`src/rtl/vscpu_pkg.sv`:
```
// Shared constants for the VerySimpleCPU memory arbiter slice: FSM encoding and bus widths.
package vscpu_pkg;

  localparam logic [1:0] ST_IDLE   = 2'd0;
  localparam logic [1:0] ST_ACCESS = 2'd1;
  localparam logic [1:0] ST_DONE   = 2'd2;

  localparam int VSCPU_ADDR_W = 14;
  localparam int VSCPU_DATA_W = 32;

endpackage

```
`src/rtl/vscpu_mem_arbiter_if.sv`:
```
// Core-side and controller-side bus of the memory arbiter.
// The slave modport is the arbiter's view; master is the surrounding cores plus controller.
interface vscpu_mem_arbiter_if
  import vscpu_pkg::*;
#(
  parameter int NUM_REQ = 3,
  parameter int ADDR_W  = VSCPU_ADDR_W,
  parameter int DATA_W  = VSCPU_DATA_W
);

  logic [NUM_REQ-1:0]        cpu_req;
  logic [NUM_REQ-1:0]        cpu_we;
  logic [NUM_REQ*ADDR_W-1:0] cpu_addr;
  logic [NUM_REQ*DATA_W-1:0] cpu_wdata;
  logic [NUM_REQ-1:0]        cpu_vld;
  logic [DATA_W-1:0]         cpu_rdata;
  logic                      mem_req;
  logic                      mem_we;
  logic [ADDR_W-1:0]         mem_addr;
  logic [DATA_W-1:0]         mem_wdata;
  logic [DATA_W-1:0]         mem_rdata;
  logic                      mem_vld;
  logic [NUM_REQ-1:0]        grant;
  logic                      busy;

  modport slave (
    input  cpu_req, cpu_we, cpu_addr, cpu_wdata, mem_rdata, mem_vld,
    output cpu_vld, cpu_rdata, mem_req, mem_we, mem_addr, mem_wdata, grant, busy
  );

  modport master (
    output cpu_req, cpu_we, cpu_addr, cpu_wdata, mem_rdata, mem_vld,
    input  cpu_vld, cpu_rdata, mem_req, mem_we, mem_addr, mem_wdata, grant, busy
  );

endinterface

```
`src/rtl/vscpu_rr_pick.sv`:
```
// Combinational round-robin picker: first requester at or after (last+1) mod NUM_REQ.
module vscpu_rr_pick #(
  parameter int NUM_REQ = 3
) (
  input  logic [NUM_REQ-1:0]         req,
  input  logic [$clog2(NUM_REQ)-1:0] last,
  output logic                       valid,
  output logic [$clog2(NUM_REQ)-1:0] idx
);

  localparam int IDX_W = $clog2(NUM_REQ);

  // Scan from farthest to nearest candidate so the nearest requester is written last and wins.
  always_comb begin
    logic [IDX_W-1:0] cand_s;
    cand_s = {IDX_W{1'b0}};
    valid  = 1'b0;
    idx    = {IDX_W{1'b0}};
    for (int k = NUM_REQ; k >= 1; k--) begin
      cand_s = IDX_W'((int'(last) + k) % NUM_REQ);
      valid  = valid | req[cand_s];
      idx    = req[cand_s] ? cand_s : idx;
    end
  end

endmodule

```
`src/rtl/vscpu_mem_arbiter.sv`:
```
// Round-robin arbiter sharing one memory-controller port between NUM_REQ VerySimpleCPU cores.
// One access in flight at a time; IDLE -> ACCESS -> DONE, every output registered.
module vscpu_mem_arbiter
  import vscpu_pkg::*;
#(
  parameter int NUM_REQ = 3,
  parameter int ADDR_W  = VSCPU_ADDR_W,
  parameter int DATA_W  = VSCPU_DATA_W
) (
  input  logic                clk,
  input  logic                rst,
  vscpu_mem_arbiter_if.slave  bus
);

  localparam int IDX_W = $clog2(NUM_REQ);
  localparam logic [NUM_REQ-1:0] ONE_HOT0 = {{(NUM_REQ-1){1'b0}}, 1'b1};

  logic [1:0]         state_r;
  logic [IDX_W-1:0]   last_grant_r;
  logic [NUM_REQ-1:0] cpu_vld_r;
  logic [DATA_W-1:0]  cpu_rdata_r;
  logic               mem_req_r;
  logic               mem_we_r;
  logic [ADDR_W-1:0]  mem_addr_r;
  logic [DATA_W-1:0]  mem_wdata_r;
  logic [NUM_REQ-1:0] grant_r;
  logic               busy_r;
  logic               pick_valid_s;
  logic [IDX_W-1:0]   pick_idx_s;

  vscpu_rr_pick #(.NUM_REQ(NUM_REQ)) u_pick (
    .req   (bus.cpu_req),
    .last  (last_grant_r),
    .valid (pick_valid_s),
    .idx   (pick_idx_s)
  );

  // Arbitration FSM; last_grant_r doubles as the owner index of the access in flight.
  always_ff @(posedge clk or posedge rst) begin
    if (rst) begin
      state_r      <= ST_IDLE;
      last_grant_r <= IDX_W'(NUM_REQ - 1);
      cpu_vld_r    <= {NUM_REQ{1'b0}};
      cpu_rdata_r  <= {DATA_W{1'b0}};
      mem_req_r    <= 1'b0;
      mem_we_r     <= 1'b0;
      mem_addr_r   <= {ADDR_W{1'b0}};
      mem_wdata_r  <= {DATA_W{1'b0}};
      grant_r      <= {NUM_REQ{1'b0}};
      busy_r       <= 1'b0;
    end else begin
      case (state_r)
        ST_IDLE: begin
          if (pick_valid_s) begin
            mem_req_r    <= 1'b1;
            mem_we_r     <= bus.cpu_we[pick_idx_s];
            mem_addr_r   <= bus.cpu_addr[int'(pick_idx_s) * ADDR_W +: ADDR_W];
            mem_wdata_r  <= bus.cpu_wdata[int'(pick_idx_s) * DATA_W +: DATA_W];
            grant_r      <= ONE_HOT0 << pick_idx_s;
            last_grant_r <= pick_idx_s;
            busy_r       <= 1'b1;
            state_r      <= ST_ACCESS;
          end
        end
        ST_ACCESS: begin
          if (bus.mem_vld) begin
            mem_req_r   <= 1'b0;
            cpu_rdata_r <= bus.mem_rdata;
            cpu_vld_r   <= ONE_HOT0 << last_grant_r;
            state_r     <= ST_DONE;
          end
        end
        // Bubble cycle: lets the owner drop cpu_req before the next arbitration.
        ST_DONE: begin
          cpu_vld_r <= {NUM_REQ{1'b0}};
          grant_r   <= {NUM_REQ{1'b0}};
          busy_r    <= 1'b0;
          state_r   <= ST_IDLE;
        end
        default: begin
          cpu_vld_r <= {NUM_REQ{1'b0}};
          mem_req_r <= 1'b0;
          grant_r   <= {NUM_REQ{1'b0}};
          busy_r    <= 1'b0;
          state_r   <= ST_IDLE;
        end
      endcase
    end
  end

  assign bus.cpu_vld   = cpu_vld_r;
  assign bus.cpu_rdata = cpu_rdata_r;
  assign bus.mem_req   = mem_req_r;
  assign bus.mem_we    = mem_we_r;
  assign bus.mem_addr  = mem_addr_r;
  assign bus.mem_wdata = mem_wdata_r;
  assign bus.grant     = grant_r;
  assign bus.busy      = busy_r;

endmodule

```
`src/flat_wrapper.sv`:
```
// flat-port wrapper written by rule: the top's interface ports become plain ports
module vscpu_mem_arbiter_flat import vscpu_pkg::*;
#(
  parameter int NUM_REQ = 3,
  parameter int ADDR_W  = VSCPU_ADDR_W,
  parameter int DATA_W  = VSCPU_DATA_W
)
  (clk, rst, bus_cpu_req, bus_cpu_we, bus_cpu_addr, bus_cpu_wdata, bus_mem_rdata, bus_mem_vld, bus_cpu_vld, bus_cpu_rdata, bus_mem_req, bus_mem_we, bus_mem_addr, bus_mem_wdata, bus_grant, bus_busy);
  vscpu_mem_arbiter_if #(.NUM_REQ(NUM_REQ), .ADDR_W(ADDR_W), .DATA_W(DATA_W)) bus_i ();
  input  logic clk;
  input  logic rst;
  input wire logic [$bits(bus_i.cpu_req)-1:0] bus_cpu_req;
  input wire logic [$bits(bus_i.cpu_we)-1:0] bus_cpu_we;
  input wire logic [$bits(bus_i.cpu_addr)-1:0] bus_cpu_addr;
  input wire logic [$bits(bus_i.cpu_wdata)-1:0] bus_cpu_wdata;
  input wire logic [$bits(bus_i.mem_rdata)-1:0] bus_mem_rdata;
  input wire logic [$bits(bus_i.mem_vld)-1:0] bus_mem_vld;
  output wire logic [$bits(bus_i.cpu_vld)-1:0] bus_cpu_vld;
  output wire logic [$bits(bus_i.cpu_rdata)-1:0] bus_cpu_rdata;
  output wire logic [$bits(bus_i.mem_req)-1:0] bus_mem_req;
  output wire logic [$bits(bus_i.mem_we)-1:0] bus_mem_we;
  output wire logic [$bits(bus_i.mem_addr)-1:0] bus_mem_addr;
  output wire logic [$bits(bus_i.mem_wdata)-1:0] bus_mem_wdata;
  output wire logic [$bits(bus_i.grant)-1:0] bus_grant;
  output wire logic [$bits(bus_i.busy)-1:0] bus_busy;
  assign bus_i.cpu_req = bus_cpu_req;
  assign bus_i.cpu_we = bus_cpu_we;
  assign bus_i.cpu_addr = bus_cpu_addr;
  assign bus_i.cpu_wdata = bus_cpu_wdata;
  assign bus_i.mem_rdata = bus_mem_rdata;
  assign bus_i.mem_vld = bus_mem_vld;
  assign bus_cpu_vld = bus_i.cpu_vld;
  assign bus_cpu_rdata = bus_i.cpu_rdata;
  assign bus_mem_req = bus_i.mem_req;
  assign bus_mem_we = bus_i.mem_we;
  assign bus_mem_addr = bus_i.mem_addr;
  assign bus_mem_wdata = bus_i.mem_wdata;
  assign bus_grant = bus_i.grant;
  assign bus_busy = bus_i.busy;
  vscpu_mem_arbiter #(.NUM_REQ(NUM_REQ), .ADDR_W(ADDR_W), .DATA_W(DATA_W)) u_core (.clk(clk), .rst(rst), .bus(bus_i));
endmodule
```
`config.mk`:
```
export PLATFORM = ihp-sg13g2
export DESIGN_NAME = vscpu_mem_arbiter_flat
export DESIGN_NICKNAME = d
export VERILOG_FILES = /design/src/rtl/vscpu_pkg.sv /design/src/rtl/vscpu_mem_arbiter_if.sv /design/src/rtl/vscpu_rr_pick.sv /design/src/rtl/vscpu_mem_arbiter.sv /design/src/flat_wrapper.sv
export SDC_FILE = /design/constraint.sdc
export NUM_CORES = 1
export LEC_CHECK = 0
export BUFFER_PORTS_ARGS = -buffer_cell sg13g2_buf_1
export CAP_MARGIN = 20
export CELL_PAD_IN_SITES_DETAIL_PLACEMENT = 2
export CELL_PAD_IN_SITES_GLOBAL_PLACEMENT = 2
export CORE_UTILIZATION = 30
export CTS_CLUSTER_DIAMETER = 120
export DETAILED_ROUTE_END_ITERATION = 8
export PLACE_DENSITY = 0.8
export SYNTH_ARGS = -nofsm -noshare
export SYNTH_HDL_FRONTEND = slang
export SYNTH_SLANG_ARGS = --single-unit
```
`constraint.sdc`:
```
create_clock -name clk -period 2.8 [get_ports clk]
set_input_delay 0.7 -clock clk [delete_from_list [all_inputs] [get_ports clk]]
set_output_delay 0.7 -clock clk [all_outputs]
set_load 0.1 [all_outputs]
```
==> results of run 1 <==
==> flip-flops by register name, indices dropped and copies added, names as in the netlist <==
name,count
u_core.bus.grant,3
u_core.bus.mem_req,1
u_core.bus.cpu_rdata,32
u_core.bus.mem_we,1
u_core.last_grant_r,2
u_core.bus.cpu_vld,3
u_core.bus.mem_addr,14
u_core.bus.busy,1
u_core.state_r,2
u_core.bus.mem_wdata,32
==> layout make-up <==
class	instances	area [sq um]
fillers	2101	18500
flip-flops and latches	91	4460
clock buffers	17	749
multi-input cells	412	4370
repair buffers	376	2760
inverters	5	27.2
clock inverters	5	27.2
==> cells in the mapped netlist, types with 2 or more instances <==
master | number | area share (%)
o21ai_1 | 101 | 9.6
dfrbpq_1 | 91 | 47
nand2_1 | 54 | 4.1
nor3_1 | 49 | 4.7
a21o_1 | 48 | 6.4
a221oi_1 | 48 | 7.3
nand2b_1 | 47 | 4.5
buf_1 | 40 | 3.0
mux2_1 | 32 | 6.1
buf_2 | 18 | 1.7
nor2_1 | 11 | 0.84
a21oi_1 | 8 | 0.76
buf_4 | 7 | 1.1
buf_8 | 5 | 1.2
inv_1 | 5 | 0.29
nor2b_1 | 5 | 0.48
nand3_1 | 3 | 0.29
nor3_2 | 2 | 0.34
==> cells by family (layout without fill, tap and decap cells) <==
kind of cell,Yosys count,in the layout,share of synthesized area [%]
AOI/OAI and AO/OA,206,206,24.2
buffers and inverters,75,403,7.35
DFF,91,91,46.8
muxes,32,32,6.10
and+or+nand+nor,174,174,15.5
==> metal layers <==
metal / share of wire (%) / wire [um] / track usage [%]
Metal3: 43 / 14200 / 14.6
Metal4: 1.9 / 620 / 0
Metal2: 55 / 18300 / 24.9
Metal5: 0 / 0 / 0
==> power groups by stage <==
| stage | sequential (W) | combinational [W] | clock [W] |
|---|---|---|---|
| finish | 0.00275 | 0.00348 | 0.00130 |
| global route | 0.00279 | 0.00367 | 0.00136 |
| CTS | 0.00275 | 0.00350 | 0.00131 |
| detailed placement | 0.00276 | 0.00348 | 0 |
| global placement | 0.00274 | 0.00344 | 0 |
| floorplan | 0.00462 | 0.000903 | 0 |
==> worst min path at each step <==
stage	to
after floorplan	u_core.last_grant_r[1]$_DFFE_PP1P_
after global placement	u_core.bus.mem_wdata[26]$_DFFE_PP0P_
after detailed placement	u_core.bus.mem_wdata[27]$_DFFE_PP0P_
after CTS	u_core.bus.mem_wdata[27]$_DFFE_PP0P_
after global routing	u_core.bus.mem_wdata[16]$_DFFE_PP0P_
final	u_core.bus.mem_wdata[0]$_DFFE_PP0P_
==> metrics by stage <==
stage                     area (sq um)  cells
after floorplan                   9520    578
after global placement           11600    884
after detailed placement         11600    884
after CTS                        12400    906
after global routing             12400    906
final                            12400    906
==> worst reg2reg max path, delay by kind of cell (launching register included) <==
kind	cells	stage delay [ps]
AOI/OAI and AO/OA	3	370
buffers and inverters	3	630
DFF	1	240
and+or+nand+nor	1	220
==> run_results.csv, run 1 <==
group,metric,value,unit
status,status,"complete, but fails checks",
status,violations,"fanout limit",
grt,grt_pass1_vias,6167,
route,drt-vias-per-instance,6.18,
clocking,ctsHoldBuffers,0,
final_layout,diodes,0,
worst_setup_path,required,2950,ps
final_layout,syn2layout_area_growth,30.0,%
timing,worst_slack,1030,ps
worst_setup_path,crit_buf_inv,4,
timing,slew_viol_final,0,
yosys,syn_nets,757,
pwr,peakVddDrop,6.91,mV
timing,fmax,0.564,GHz
worst_setup_path,crit_path_start_kind,"input pin",
worst_setup_path,r2r_slack,1200,ps
pwr,power,0.00753,W
final_layout,final_util,40.1,%
timing,post-route-period-util,63.3,%
clocking,postCtsSetupBuffers,0,
worst_setup_path,path_common_cell,"buf_1",
yosys,netlist_area,9520,sq um
route,route.final.wire_length,33100,um
grt,grt_pass1_wl,48400,um
final_layout,final_common_cell,"buf_1",
final_layout,final_cell_mix,"368 x buf_1, 101 x o21ai_1, 91 x dfrbpq_1",
timing,period_minus_slack,1770,ps
timing,timing.hold.ws,284,ps
hold_path,min_path_cells,2,
clocking,cts_tree,"done",
clocking,insertion_delay,300,ps
hold_path,hold_class,"register to register",
timing,worst_pin_slew,467,ps
timing,fin_tns_setup,0,ps
worst_setup_path,crit_path_max_incr_delay,270,ps
clocking,clk_pin_slew_worst_paths,30,ps
worst_setup_path,crit_path_end,"u_core.bus.mem_wdata[6]$_DFFE_PP0P_",
floorplanning,ioPinCount,266,
timing,setup_viol,0,
worst_setup_path,cp.depth,8,
floorplanning,die_x,213,um
worst_setup_path,cp_max_fo,8,
yosys,synth_top_flop_cell,"dfrbpq_1",
clocking,clock_path_buffers,2,
grt,grt-ovfl-total,0,
timing,fin_skew,11.6,ps
final_layout,drive_gt1_share,2.98,%
route,num_vias,5599,
clocking,ctsResizeCount,0,
worst_setup_path,startpoint,"bus_cpu_req[0]",
floorplanning,die_h,213,um
floorplanning,initial_core_util,30.8,%
worst_setup_path,cp.arrival,1930,ps
placement,pre_cts_slack,730,ps
yosys,synth-seq-area-share,46.8,%
yosys,yosysUniqueCellTypes,22,
pwr,power_frac_clock,17.2,%
pwr,net-switching-power,0.00347,W
worst_setup_path,crit_type,"input pin to register",
placement,place_congestion,0.533,
grt,grt_max_degree,17,
floorplanning,fp-row-count,46,
clocking,root_buffer,"buf_8",
final_layout,nNetsFinal,1082,
route,drtIter0Drc,281,
floorplanning,design.core.area,30900,sq um
pwr,intPower,0.00405,W
worst_setup_path,r2r-start,"u_core.last_grant_r[0]$_DFFE_PP0P_",
clocking,cts_buffers,17,
timing,drv_fanout,1,
yosys,synth_warnings,1,
clocking,cts_sinks,91,
yosys,syn_area_per_cell,16.5,sq um
clocking,cts_max_level,4,
route,wl_per_cell,36.5,um
yosys,syn-instance-count,578,
pwr,p_comb_share,46.3,%
timing,hold_violations,0,
floorplanning,dieArea,45400,sq um
route,drc,0,
timing,slew_headroom,81.4,%
floorplanning,tap_cells,0,
placement,dp_hpwl,27100,um
worst_setup_path,cp-end-kind,"register",
placement,port_buffers,265,
route,first_pass_iters,4,
worst_setup_path,cp_slowest_cell,"buf_1",
worst_setup_path,r2r_cells,7,
grt,antenna_found_initial,0,
worst_setup_path,r2r_end,"u_core.bus.mem_wdata[6]$_DFFE_PP0P_",
grt,grt_util_all_layers,9.60,%
pwr,swShare,46.1,%
yosys,ys_seq_elements,91,
route,postRouteAntennaNets,0,
run,drv_cap,0,
pwr,pwr-share-seq,36.5,%
hold_path,holdCritStartpoint,"u_core.bus.mem_wdata[0]$_DFFE_PP0P_",
timing,rsz0062_at_grt,"no",
worst_setup_path,path_cells,"buf_1 -> buf_1 -> nor2b_1 -> a221oi_1 -> buf_1 -> buf_1 -> o21ai_1 -> o21ai_1",
pwr,power.density,608,nW/um^2
worst_setup_path,cp_top_family,"buffers and inverters",
pwr,p_leak,1200,nW
(Power assumes the default switching activity.)
==> inputs of run 2 (changes only) <==
==> constraint.sdc (replaced) <==
create_clock -name clk -period 1.8 [get_ports clk]
set_input_delay 0.45 -clock clk [delete_from_list [all_inputs] [get_ports clk]]
set_output_delay 0.45 -clock clk [all_outputs]
set_load 0.1 [all_outputs]
==> run_results.csv, run 2 (synthesis gave the netlist of run 1 again) <==
group,metric,value,unit
status,status,"complete, but fails checks",
status,violations,"fanout limit",
floorplanning,ioPinCount,266,
final_layout,final_common_cell,"buf_1",
placement,place_congestion,0.565,
grt,grt_pass1_wl,48700,um
timing,drv_fanout,1,
worst_setup_path,cp.arrival,1550,ps
timing,worst_pin_slew,478,ps
timing,setup_viol,0,
worst_setup_path,required,1960,ps
pwr,p_leak,1180,nW
clocking,ctsHoldBuffers,0,
route,wl_per_cell,36.1,um
timing,fin_skew,3.75,ps
clocking,root_buffer,"buf_8",
worst_setup_path,crit_path_start_kind,"register",
clocking,cts_max_level,4,
timing,slew_viol_final,0,
hold_path,hold_class,"register to register",
floorplanning,tap_cells,0,
floorplanning,die_x,213,um
clocking,postCtsSetupBuffers,0,
floorplanning,die_h,213,um
worst_setup_path,cp_max_fo,8,
route,route.final.wire_length,33400,um
pwr,net-switching-power,0.00540,W
final_layout,fill_cells,2126,
timing,fmax,0.719,GHz
run,drv_cap,0,
pwr,pwr-share-seq,36.0,%
timing,rsz0062_at_grt,"no",
clocking,cts_sinks,91,
grt,grt_util_all_layers,9.66,%
final_layout,final_util,41.2,%
clocking,cts_tree,"done",
worst_setup_path,cp_slowest_cell,"a221oi_1",
grt,grt_pass1_vias,6168,
worst_setup_path,crit_type,"register to register",
route,num_vias,5575,
timing,worst_slack,409,ps
floorplanning,design.core.area,30900,sq um
pwr,swShare,45.7,%
grt,grt-ovfl-total,0,
worst_setup_path,cp_top_family,"compound AO/OA/AOI/OAI gates",
final_layout,seq_area,4460,sq um
route,first_pass_iters,4,
floorplanning,dieArea,45400,sq um
pwr,intPower,0.00641,W
route,drc,0,
clocking,clk_pin_slew_worst_paths,30,ps
clocking,insertion_delay,300,ps
route,drtIter0Drc,253,
clocking,ctsResizeCount,0,
timing,timing.hold.ws,282,ps
floorplanning,initial_core_util,30.8,%
final_layout,drive_gt1_share,5.95,%
final_layout,final_cell_mix,"360 x buf_1, 101 x o21ai_1, 91 x dfrbpq_1",
pwr,power.density,929,nW/um^2
worst_setup_path,crit_path_max_incr_delay,280,ps
timing,fin_tns_setup,0,ps
pwr,p_comb_share,47.0,%
clocking,clock_path_buffers,2,
pwr,peakVddDrop,10.5,mV
timing,post-route-period-util,77.3,%
final_layout,diodes,0,
placement,pre_cts_slack,153,ps
placement,dp_hpwl,27700,um
worst_setup_path,path_cells,"and2_1 -> a221oi_1 -> buf_4 -> buf_2 -> o21ai_1 -> o21ai_1",
route,drt-vias-per-instance,6.03,
clocking,cts_buffers,17,
floorplanning,fp-row-count,46,
timing,period_minus_slack,1390,ps
placement,port_buffers,265,
timing,hold_violations,0,
final_layout,nNetsFinal,1101,
timing,slew_headroom,80.9,%
worst_setup_path,cp-end-kind,"register",
final_layout,syn2layout_area_growth,33.5,%
final_layout,multiInputGateArea,4370,sq um
grt,antenna_found_initial,0,
pwr,power,0.0118,W
pwr,power_frac_clock,17.0,%
route,postRouteAntennaNets,0,
grt,grt_max_degree,17,
worst_setup_path,path_common_cell,"o21ai_1",
worst_setup_path,crit_buf_inv,2,
[run 2: changes by cell type in the layout (fill, tap and decap cells not counted), sizes merged]
cell / before / now
buf: 393 / 412
[run 2: per-layer routing]
metal   GRT usage, %  vias up  share of wire [%]  routed length [um]
Metal1             -     2850                  -                   -
Metal2          25.1     2651                 55               18500
Metal3          14.6       74                 43               14300
Metal4         0.107        0                1.9                 638
Metal5             0        -                  0                   0
[run 2: power by group through the flow]
stage / sequential [W] / combinational [W] / clock [W]
final: 0.00426 / 0.00555 / 0.00201
after global routing: 0.00433 / 0.00585 / 0.00211
after CTS: 0.00427 / 0.00560 / 0.00204
after detailed placement: 0.00429 / 0.00557 / 0
after global placement: 0.00426 / 0.00551 / 0
after floorplan: 0.00717 / 0.00141 / 0
[run 2: tightest hold or removal path: stages, from the launching register on]
cell and delay (ps):
dfrbpq_1 170, nand2_1 40, o21ai_1 40
[run 2: cell type report]
class | instances | share of cell area (%)
flip-flops and latches | 91 | 35.1
multi-input cells | 412 | 34.3
repair buffers | 395 | 24.3
clock buffers | 17 | 5.89
inverters | 5 | 0.228
clock inverters | 5 | 0.214
[run 2: worst paths after layout]
| path | from | end | slack, ps | cells after the start |
|---|---|---|---|---|
| max in group asynchronous | rst | u_core.bus.mem_wdata[11]$_DFFE_PP0P_ | 780 | 4 |
| hold / removal | u_core.bus.mem_wdata[22]$_DFFE_PP0P_ | u_core.bus.mem_wdata[22]$_DFFE_PP0P_ | 280 | 2 |
| min in group asynchronous | rst | u_core.bus.mem_wdata[24]$_DFFE_PP0P_ | 440 | 2 |
| hold reg to reg | u_core.bus.mem_wdata[22]$_DFFE_PP0P_ | u_core.bus.mem_wdata[22]$_DFFE_PP0P_ | 280 | 2 |
| setup / recovery | u_core.last_grant_r[0]$_DFFE_PP0P_ | u_core.bus.mem_wdata[0]$_DFFE_PP0P_ | 410 | 6 |
| setup reg to reg | u_core.last_grant_r[0]$_DFFE_PP0P_ | u_core.bus.mem_wdata[0]$_DFFE_PP0P_ | 410 | 6 |
[run 2: stage by stage]
stage               instances  instance area, sq um
finish                    925                 12700
global route              925                 12700
CTS                       925                 12700
detailed placement        903                 11900
global placement          903                 11900
floorplan                 578                  9530
==> inputs of run 3 (changes only) <==
==> constraint.sdc (replaced) <==
create_clock -name clk -period 1.42 [get_ports clk]
set_input_delay 0.355 -clock clk [delete_from_list [all_inputs] [get_ports clk]]
set_output_delay 0.355 -clock clk [all_outputs]
set_load 0.1 [all_outputs]
==> run_results.csv, run 3 (synthesis gave the netlist of run 1 again) <==
group,metric,value,unit
floorplanning,fp-row-count,46,
final_layout,fill_cells,2098,
timing,drv_fanout,1,
floorplanning,design.core.area,30900,sq um
route,drt-vias-per-instance,6.21,
grt,grt-ovfl-total,0,
route,first_pass_iters,4,
final_layout,drive_gt1_share,9.22,%
grt,antenna_found_initial,0,
clocking,clock_path_buffers,2,
clocking,insertion_delay,300,ps
final_layout,final_cell_mix,"337 x buf_1, 101 x o21ai_1, 91 x dfrbpq_1",
pwr,power,0.0152,W
worst_setup_path,cp.arrival,1460,ps
worst_setup_path,crit_path_start_kind,"register",
timing,worst_pin_slew,471,ps
timing,fin_skew,2.92,ps
worst_setup_path,cp_max_fo,8,
floorplanning,die_h,213,um
floorplanning,ioPinCount,266,
clocking,clk_pin_slew_worst_paths,30,ps
route,postRouteAntennaNets,0,
floorplanning,tap_cells,0,
placement,dp_hpwl,28000,um
final_layout,stdcell_area,13000,sq um
clocking,root_buffer,"buf_8",
timing,post-route-period-util,90.9,%
worst_setup_path,path_cells,"and2_1 -> buf_1 -> buf_1 -> a221oi_1 -> a21o_1 -> o21ai_1",
final_layout,nNetsFinal,1109,
grt,grt_pass1_wl,50100,um
worst_setup_path,cp.depth,6,
route,drc,0,
timing,rsz0062_at_grt,"no",
route,drtIter0Drc,407,
worst_setup_path,crit_buf_inv,2,
placement,place_congestion,0.561,
floorplanning,dieArea,45400,sq um
timing,slew_headroom,81.2,%
status,status,"complete, but fails checks",
floorplanning,die_x,213,um
final_layout,final_common_cell,"buf_1",
worst_setup_path,r2r_slack,130,ps
placement,placed_area,12200,sq um
clocking,cts_sinks,91,
route,num_vias,5792,
worst_setup_path,path_common_cell,"buf_1",
pwr,power.density,1170,nW/um^2
pwr,peakVddDrop,10.3,mV
clocking,postCtsSetupBuffers,0,
final_layout,final_util,42.2,%
clocking,cts_tree,"done",
worst_setup_path,crit_path_end,"u_core.bus.mem_wdata[0]$_DFFE_PP0P_",
final_layout,seq_area,4460,sq um
final_layout,diodes,0,
worst_setup_path,cp_top_family,"buffers and inverters",
worst_setup_path,crit_type,"register to register",
placement,port_buffers,265,
grt,grt_max_degree,17,
timing,hold_violations,0,
timing,worst_slack,129,ps
placement,pre_cts_slack,-63.6,ps
clocking,ctsHoldBuffers,0,
pwr,p_leak,1170,nW
floorplanning,initial_core_util,30.8,%
clocking,cts_max_level,4,
timing,period_minus_slack,1290,ps
run,drv_cap,0,
clocking,cts_buffers,17,
worst_setup_path,r2r_cells,6,
grt,grt_util_all_layers,9.95,%
timing,slew_viol_final,0,
final_layout,syn2layout_area_growth,36.7,%
worst_setup_path,cp-end-kind,"register",
route,wl_per_cell,36.9,um
hold_path,hold_class,"input pin to register",
grt,grt_pass1_vias,6257,
status,violations,"fanout limit",
timing,fmax,0.775,GHz
worst_setup_path,r2r_end,"u_core.bus.mem_wdata[0]$_DFFE_PP0P_",
worst_setup_path,crit_path_max_incr_delay,260,ps
worst_setup_path,required,1590,ps
worst_setup_path,r2r-start,"u_core.last_grant_r[0]$_DFFE_PP0P_",
worst_setup_path,startpoint,"u_core.last_grant_r[0]$_DFFE_PP0P_",
worst_setup_path,cp_slowest_cell,"dfrbpq_1",
route,route.final.wire_length,34500,um
final_layout,multiInputGateArea,4370,sq um
clocking,ctsResizeCount,0,
timing,setup_viol,0,
run 3: layout make-up:
class | instances | area share [%]
clock inverters | 5 | 0.209
flip-flops and latches | 91 | 34.2
clock buffers | 17 | 5.76
inverters | 5 | 0.223
repair buffers | 403 | 26.0
multi-input cells | 412 | 33.5
run 3: power by group:
group / internal (W) / switching (W)
registers: 0.00500 / 0.000413
logic: 0.00156 / 0.00567
clock network: 0.00170 / 0.000881
total: 0.00826 / 0.00697
run 3: worst min path at each step:
| stage | start | end | slack, ps | depth (start not counted) |
|---|---|---|---|---|
| after floorplan | u_core.last_grant_r[1]$_DFFE_PP1P_ | u_core.last_grant_r[1]$_DFFE_PP1P_ | 320 | 1 |
| after global placement | u_core.bus.mem_wdata[9]$_DFFE_PP0P_ | u_core.bus.mem_wdata[9]$_DFFE_PP0P_ | 270 | 2 |
| final | bus_mem_rdata[24] | u_core.bus.cpu_rdata[24]$_DFFE_PP0P_ | 240 | 2 |
| after CTS | bus_mem_rdata[26] | u_core.bus.cpu_rdata[26]$_DFFE_PP0P_ | 220 | 2 |
| after detailed placement | u_core.bus.mem_addr[11]$_DFFE_PP0P_ | u_core.bus.mem_addr[11]$_DFFE_PP0P_ | 280 | 2 |
| after global routing | bus_mem_rdata[0] | u_core.bus.cpu_rdata[0]$_DFFE_PP0P_ | 210 | 2 |
run 3: routing by layer:
layer   global-route usage (%)  vias to the layer above  wire length, um  share of wire, %
Metal1                       -                     2864                -                 -
Metal5                       0                        -                0                 0
Metal4                   0.166                        0              461               1.3
Metal3                    14.8                       65            14600                43
Metal2                    26.0                     2863            19400                56
run 3: worst register-to-register path, delay by kind of cell, from the launching register on:
family / cells / stage delay (ps)
flops: 1 / 260
buf+inv: 2 / 400
simple gates: 1 / 150
compound gates: 3 / 350
run 3: per-stage QoR:
| step | TNS (ps) | std cells | hold WS [ps] |
|---|---|---|---|
| floorplan | 0 | 578 | 321 |
| global placement | 0 | 911 | 273 |
| detailed placement | -306 | 911 | 276 |
| CTS | 0 | 933 | 217 |
| global route | 0 | 933 | 212 |
| finish | 0 | 933 | 244 |
